<file path="config.mk">
export PLATFORM = ihp-sg13g2
export DESIGN_NAME = seq_divider
export DESIGN_NICKNAME = d
export VERILOG_FILES = /design/src/rtl/div_pkg.sv /design/src/rtl/nbit_subtractor.sv /design/src/rtl/seq_divider.sv
export SDC_FILE = /design/constraint.sdc
export NUM_CORES = 1
export LEC_CHECK = 0
export ABC_AREA = 1
export BUFFER_PORTS_ARGS = -buffer_cell sg13g2_buf_4
export CAP_MARGIN = 20
export CORE_MARGIN = 20
export CORE_UTILIZATION = 52
export CTS_BUF_LIST = sg13g2_buf_4 sg13g2_buf_8
export DETAILED_ROUTE_END_ITERATION = 10
export PLACE_DENSITY = 0.79
export RECOVER_POWER = 25
export SKIP_LAST_GASP = 1
export SYNTH_ARGS = -nofsm -noshare
export SYNTH_HDL_FRONTEND = slang
export SYNTH_SLANG_ARGS = --single-unit
</file>
<file path="constraint.sdc">
create_clock -name clk -period 1.8 [get_ports clk]
set_clock_uncertainty 0.05 [all_clocks]
set_input_delay 0.09 -clock clk [delete_from_list [all_inputs] [get_ports clk]]
set_output_delay 0.09 -clock clk [all_outputs]
set_load 0.005 [all_outputs]
</file>
<file path="src/rtl/div_pkg.sv">
// Shared types and constants for the sequential restoring divider.
package div_pkg;

    typedef enum logic [1:0] {
        IDLE = 2'd0,
        RUN  = 2'd1,
        DONE = 2'd2
    } state_e;

    localparam int unsigned DIV_W     = 16;
    localparam int unsigned DIV_CNT_W = $clog2(DIV_W);

    // Iteration counter width for an n-bit divider (counts n-1 down to 0)
    function automatic int unsigned cnt_width(input int unsigned n);
        return (n < 2) ? 1 : $clog2(n);
    endfunction

endpackage

</file>
<file path="src/rtl/nbit_subtractor.sv">
// Combinational N-bit subtractor: o_diff = i_a - i_b, o_borrow set when i_b > i_a.
module nbit_subtractor #(
    parameter int unsigned N = 17
) (
    input  logic [N-1:0] i_a,
    input  logic [N-1:0] i_b,
    output logic [N-1:0] o_diff,
    output logic         o_borrow
);

    // Extend by one bit so the carry-out of the subtraction is the borrow
    always_comb begin
        {o_borrow, o_diff} = {1'b0, i_a} - {1'b0, i_b};
    end

endmodule

</file>
<file path="src/rtl/seq_divider.sv">
// Iterative unsigned restoring divider, one quotient bit per clock,
// valid/ready handshake on both sides.
// Optional macro DIV_ZERO_BYPASS_EN: a zero divisor skips the iterations
// and goes straight to DONE with the same result values.
module seq_divider
    import div_pkg::*;
#(
    parameter int unsigned N = DIV_W
) (
    input  logic         clk,
    input  logic         rst,
    input  logic         in_valid,
    output logic         in_ready,
    input  logic [N-1:0] dividend,
    input  logic [N-1:0] divisor,
    output logic         out_valid,
    input  logic         out_ready,
    output logic [N-1:0] quotient,
    output logic [N-1:0] remainder,
    output logic         div_by_zero
);

    localparam int unsigned CW = cnt_width(N);

    state_e        r_state;
    state_e        w_next;
    logic [N-1:0]  r_q;
    logic [N-1:0]  r_d;
    logic [N-1:0]  r_r;
    logic [CW-1:0] r_cnt;
    logic          r_dbz;

    logic          w_accept;
    logic          w_last;
    logic          w_zero_div;
    logic [N:0]    w_trial_a;
    logic [N:0]    w_trial_b;
    logic [N:0]    w_diff;
    logic          w_borrow;
    logic          w_unused_diff_msb;

    assign w_accept   = in_valid && (r_state == IDLE);
    assign w_last     = (r_cnt == '0);
    assign w_zero_div = (divisor == '0);

    // Trial subtraction: shifted partial remainder minus divisor
    assign w_trial_a = {r_r, r_q[N-1]};
    assign w_trial_b = {1'b0, r_d};

    nbit_subtractor #(.N(N + 1)) u_sub (
        .i_a      (w_trial_a),
        .i_b      (w_trial_b),
        .o_diff   (w_diff),
        .o_borrow (w_borrow)
    );

    // A successful trial leaves a value below the divisor, so its MSB is always zero
    assign w_unused_diff_msb = w_diff[N];

    // State register
    always_ff @(posedge clk) begin
        if (rst) r_state <= IDLE;
        else     r_state <= w_next;
    end

    // Next-state logic
    always_comb begin
        w_next = r_state;
        case (r_state)
            IDLE: begin
                if (w_accept) begin
`ifdef DIV_ZERO_BYPASS_EN
                    w_next = w_zero_div ? DONE : RUN;
`else
                    w_next = RUN;
`endif
                end
            end
            RUN:     if (w_last) w_next = DONE;
            DONE:    if (out_ready) w_next = IDLE;
            default: w_next = IDLE;
        endcase
    end

    // Handshake outputs decoded from the registered state only
    always_comb begin
        in_ready  = 1'b0;
        out_valid = 1'b0;
        case (r_state)
            IDLE:    in_ready  = 1'b1;
            DONE:    out_valid = 1'b1;
            default: ;
        endcase
    end

    // Datapath: operand capture and one restoring iteration per RUN cycle
    always_ff @(posedge clk) begin
        if (rst) begin
            r_q   <= '0;
            r_d   <= '0;
            r_r   <= '0;
            r_cnt <= '0;
            r_dbz <= 1'b0;
        end else begin
            case (r_state)
                IDLE: begin
                    if (w_accept) begin
                        r_q   <= dividend;
                        r_d   <= divisor;
                        r_r   <= '0;
                        r_cnt <= CW'(N - 1);
                        r_dbz <= w_zero_div;
`ifdef DIV_ZERO_BYPASS_EN
                        // Load the result the iterations would have produced
                        if (w_zero_div) begin
                            r_q <= '1;
                            r_r <= dividend;
                        end
`endif
                    end
                end
                RUN: begin
                    r_r   <= w_borrow ? w_trial_a[N-1:0] : w_diff[N-1:0];
                    r_q   <= {r_q[N-2:0], ~w_borrow};
                    r_cnt <= r_cnt - CW'(1);
                end
                default: ;
            endcase
        end
    end

    assign quotient    = r_q;
    assign remainder   = r_r;
    assign div_by_zero = r_dbz;

endmodule
</file>
==> summary.txt <==
run status = finished with violations
failing checks = negative setup slack
IO Count = 71
DRT Pass-1 Iters = 5
routability cong. = 0.540
Slew @ Worst Pin = 0.321 ns
Root Buffer = buf_4
Core Area = 10800 sq um
#FFs+latches synth = 55
setup violators final = 17
vias = 3548
# rows = 27
max-cap check violation count = 0
yosys warns = 1
most frequent cells in the layout = buf_1 (87), a21oi_1 (84), buf_4 (61), tiehi (55), dfrbpq_1 (53)
worst skew pair latency = 0.23 ns
Startpoint Class = flip-flop
Area Overhead vs Synth = 40.2%
Seq/Total Area, Yosys = 45.7%
Period minus WS final = 1.98 ns
min-delay worst type = input pin to flip-flop
First DRT Iteration DRCs = 322
fin crit share = 110%
worst hold start = divisor[15]
initial antenna violation count = 0
post-route design area = 8260 sq um
Final Max Slew Viols = 0
CP Data Required Time = 1.86 ns
fraction of layout instances using a drive strength above 1 = 16.8%
CTS tree = built
clock sinks = 55
RSZ-0062 raised after global routing = true
Synth cell types = 27
die area = 21400 sq um
R2R Path Start = r_d[0]$_SDFFE_PP0P_
synthesized area = 5890 sq um
average vias per placed instance = 5.56
leak pwr = 213 nW
Detail Route Antenna Nets = 0
HPWL after DPL = 9.94 mm
first-pass GRT wire length = 22.2 mm
Filler cells = 504
largest net degree at the start of global routing = 9
WL Metal2 = 7.76 mm
crit path max fanout = 2
routed length on Metal3 = 5.31 mm
setup slack after layout = -0.178 ns
Max Clock Freq = 0.506 GHz
die width = 146 um
Final Net Count = 675
vias in the first global route = 3416
Die Y = 146 um
Syn Inst Count = 422
DRC = 0
Avg Cell Area, Syn = 14.0 sq um
CP endpoint kind = flip-flop
H-tree level count = 3
initial core utilization = 54.4%
Max VDD drop = 15700 uV
CTS max path bufs = 2
WL/cell = 22.2 um
Area after DPL = 7430 sq um
total grt overflow = 0
tap cells = 0
max-fanout violation count = 0
Slew headroom = 87.2%
WP data arrival = 2.04 ns
register area = 2700 sq um
IO buf count = 70
routed wire length = 14.2 mm
Antenna diodes = 0
crit path launch = r_d[0]$_SDFFE_PP0P_
Multi-input gate area = 2820 sq um
Power Density = 404 nW/um^2
clk slew on worst S/H paths = 0.05 ns
fin cells = 638
endpoints failing hold = 0
total CTS buffers = 9
uppermost layer routed = Metal5
Tot GR Track Use = 9.05%
placed cell count = 569
Crit Path Class = flip-flop to flip-flop
most common cell after layout, fill and taps aside = buf_1
routed wl Metal4 = 1.05 mm
layer usage:
metal / up-vias / track usage, %
Metal3: 167 / 11.9
Metal5: - / 0
Metal4: 13 / 0.431
Metal2: 1546 / 25.6
Metal1: 1822 / -
repair_timing:
item                                   in CTS  in global routing
setup endpoints to repair                  17                 17
hold buffers                                9                  0
pin swaps                                   6                 11
setup buffers                              57                  6
endpoints found under the hold margin      10                  0
resized for setup                          10                 20
cells by family (layout without fill, tap and decap cells):
group	count (synthesis)	after routing	synth area share, %
AO/OA/AOI/OAI	148	148	23.3
AND/OR/NAND/NOR	144	144	20.9
buffers and inverters	64	226	7.52
flip-flops	55	55	45.7
XOR/XNOR	10	10	2.46
other	1	55	0.123
final cells by class:
cell class	count	area share (%)
Clock inverter	1	0.0659
Multi-Input combinational cell	302	34.1
Inverter	42	2.88
Clock buffer	9	1.58
Timing Repair Buffer	174	23.8
Tie cell	55	4.84
Sequential cell	55	32.7
power by group:
group | switching, W | total, W | internal, W
registers | 0.0000600 | 0.00185 | 0.00179
clock network | 0.000257 | 0.000443 | 0.000186
logic | 0.000532 | 0.00104 | 0.000510
final timing paths:
check | to | cells past startpoint | slack [ns]
min | r_d[15]$_SDFFE_PP0P_ | 3 | 0.02
max | remainder[10]$_SDFFE_PP0P_ | 24 | -0.18
min reg2reg | r_d[10]$_SDFFE_PP0P_ | 2 | 0.26
max reg2reg | remainder[10]$_SDFFE_PP0P_ | 24 | -0.18
critical path, cell delays in order (launching register included):
cell      delay [ns]
dfrbpq_2        0.19
inv_2           0.03
nor2_2          0.03
o21ai_1         0.13
nand2_2         0.08
nand2_2         0.04
nand2_2         0.05
nand3_1         0.06
buf_2           0.09
nand3_1         0.08
nand2_1         0.07
nand2_2         0.05
nand2_2         0.04
nand3_1         0.11
nand2_2         0.05
buf_1           0.08
buf_1           0.07
buf_1           0.06
buf_1           0.07
buf_1           0.07
buf_1           0.07
a21oi_1         0.06
nor2b_1         0.07
o21ai_1         0.07
a21oi_1         0.07
through the flow:
step	utilization, %	worst slack (ns)	hold WS (ns)	setup TNS, ns	total power (W)
2_1_floorplan	-	0.0844	0.140	0	0.00236
3_3_place_gp	68.6	0.0204	0.187	0	0.00259
3_5_place_dp	68.6	-0.0670	0.187	-0.262	0.00262
4_1_cts	75.5	-0.0510	0.00637	-0.321	0.00324
5_1_grt	76.3	-0.327	0.00859	-4.74	0.00350
6_report	76.3	-0.178	0.0236	-1.94	0.00334
synthesized netlist by cell type, drive strengths merged:
master | count | area, sq um
a21oi | 96 | 887
nand2 | 57 | 461
dfrbpq | 55 | 2690
o21ai | 47 | 426
inv | 42 | 234
nor2 | 25 | 185
nor2b | 25 | 227
buf | 22 | 209
nand3 | 15 | 136
nand2b | 9 | 81.6
xnor2 | 7 | 102
nor4 | 4 | 43.5
or2 | 4 | 36.3
a22oi | 3 | 32.5
xor2 | 3 | 43.5
a21o | 2 | 25.4
and3 | 2 | 25.4
and2 | 1 | 9.07
nand3b | 1 | 12.7
nand4 | 1 | 10.9
tiehi | 1 | 7.26
state kept, by name (all words and copies together), names as in the netlist:
signal,count
r_state,2
div_by_zero,1
quotient,16
remainder,16
r_cnt,4
r_d,16
(Power assumes the default switching activity.)
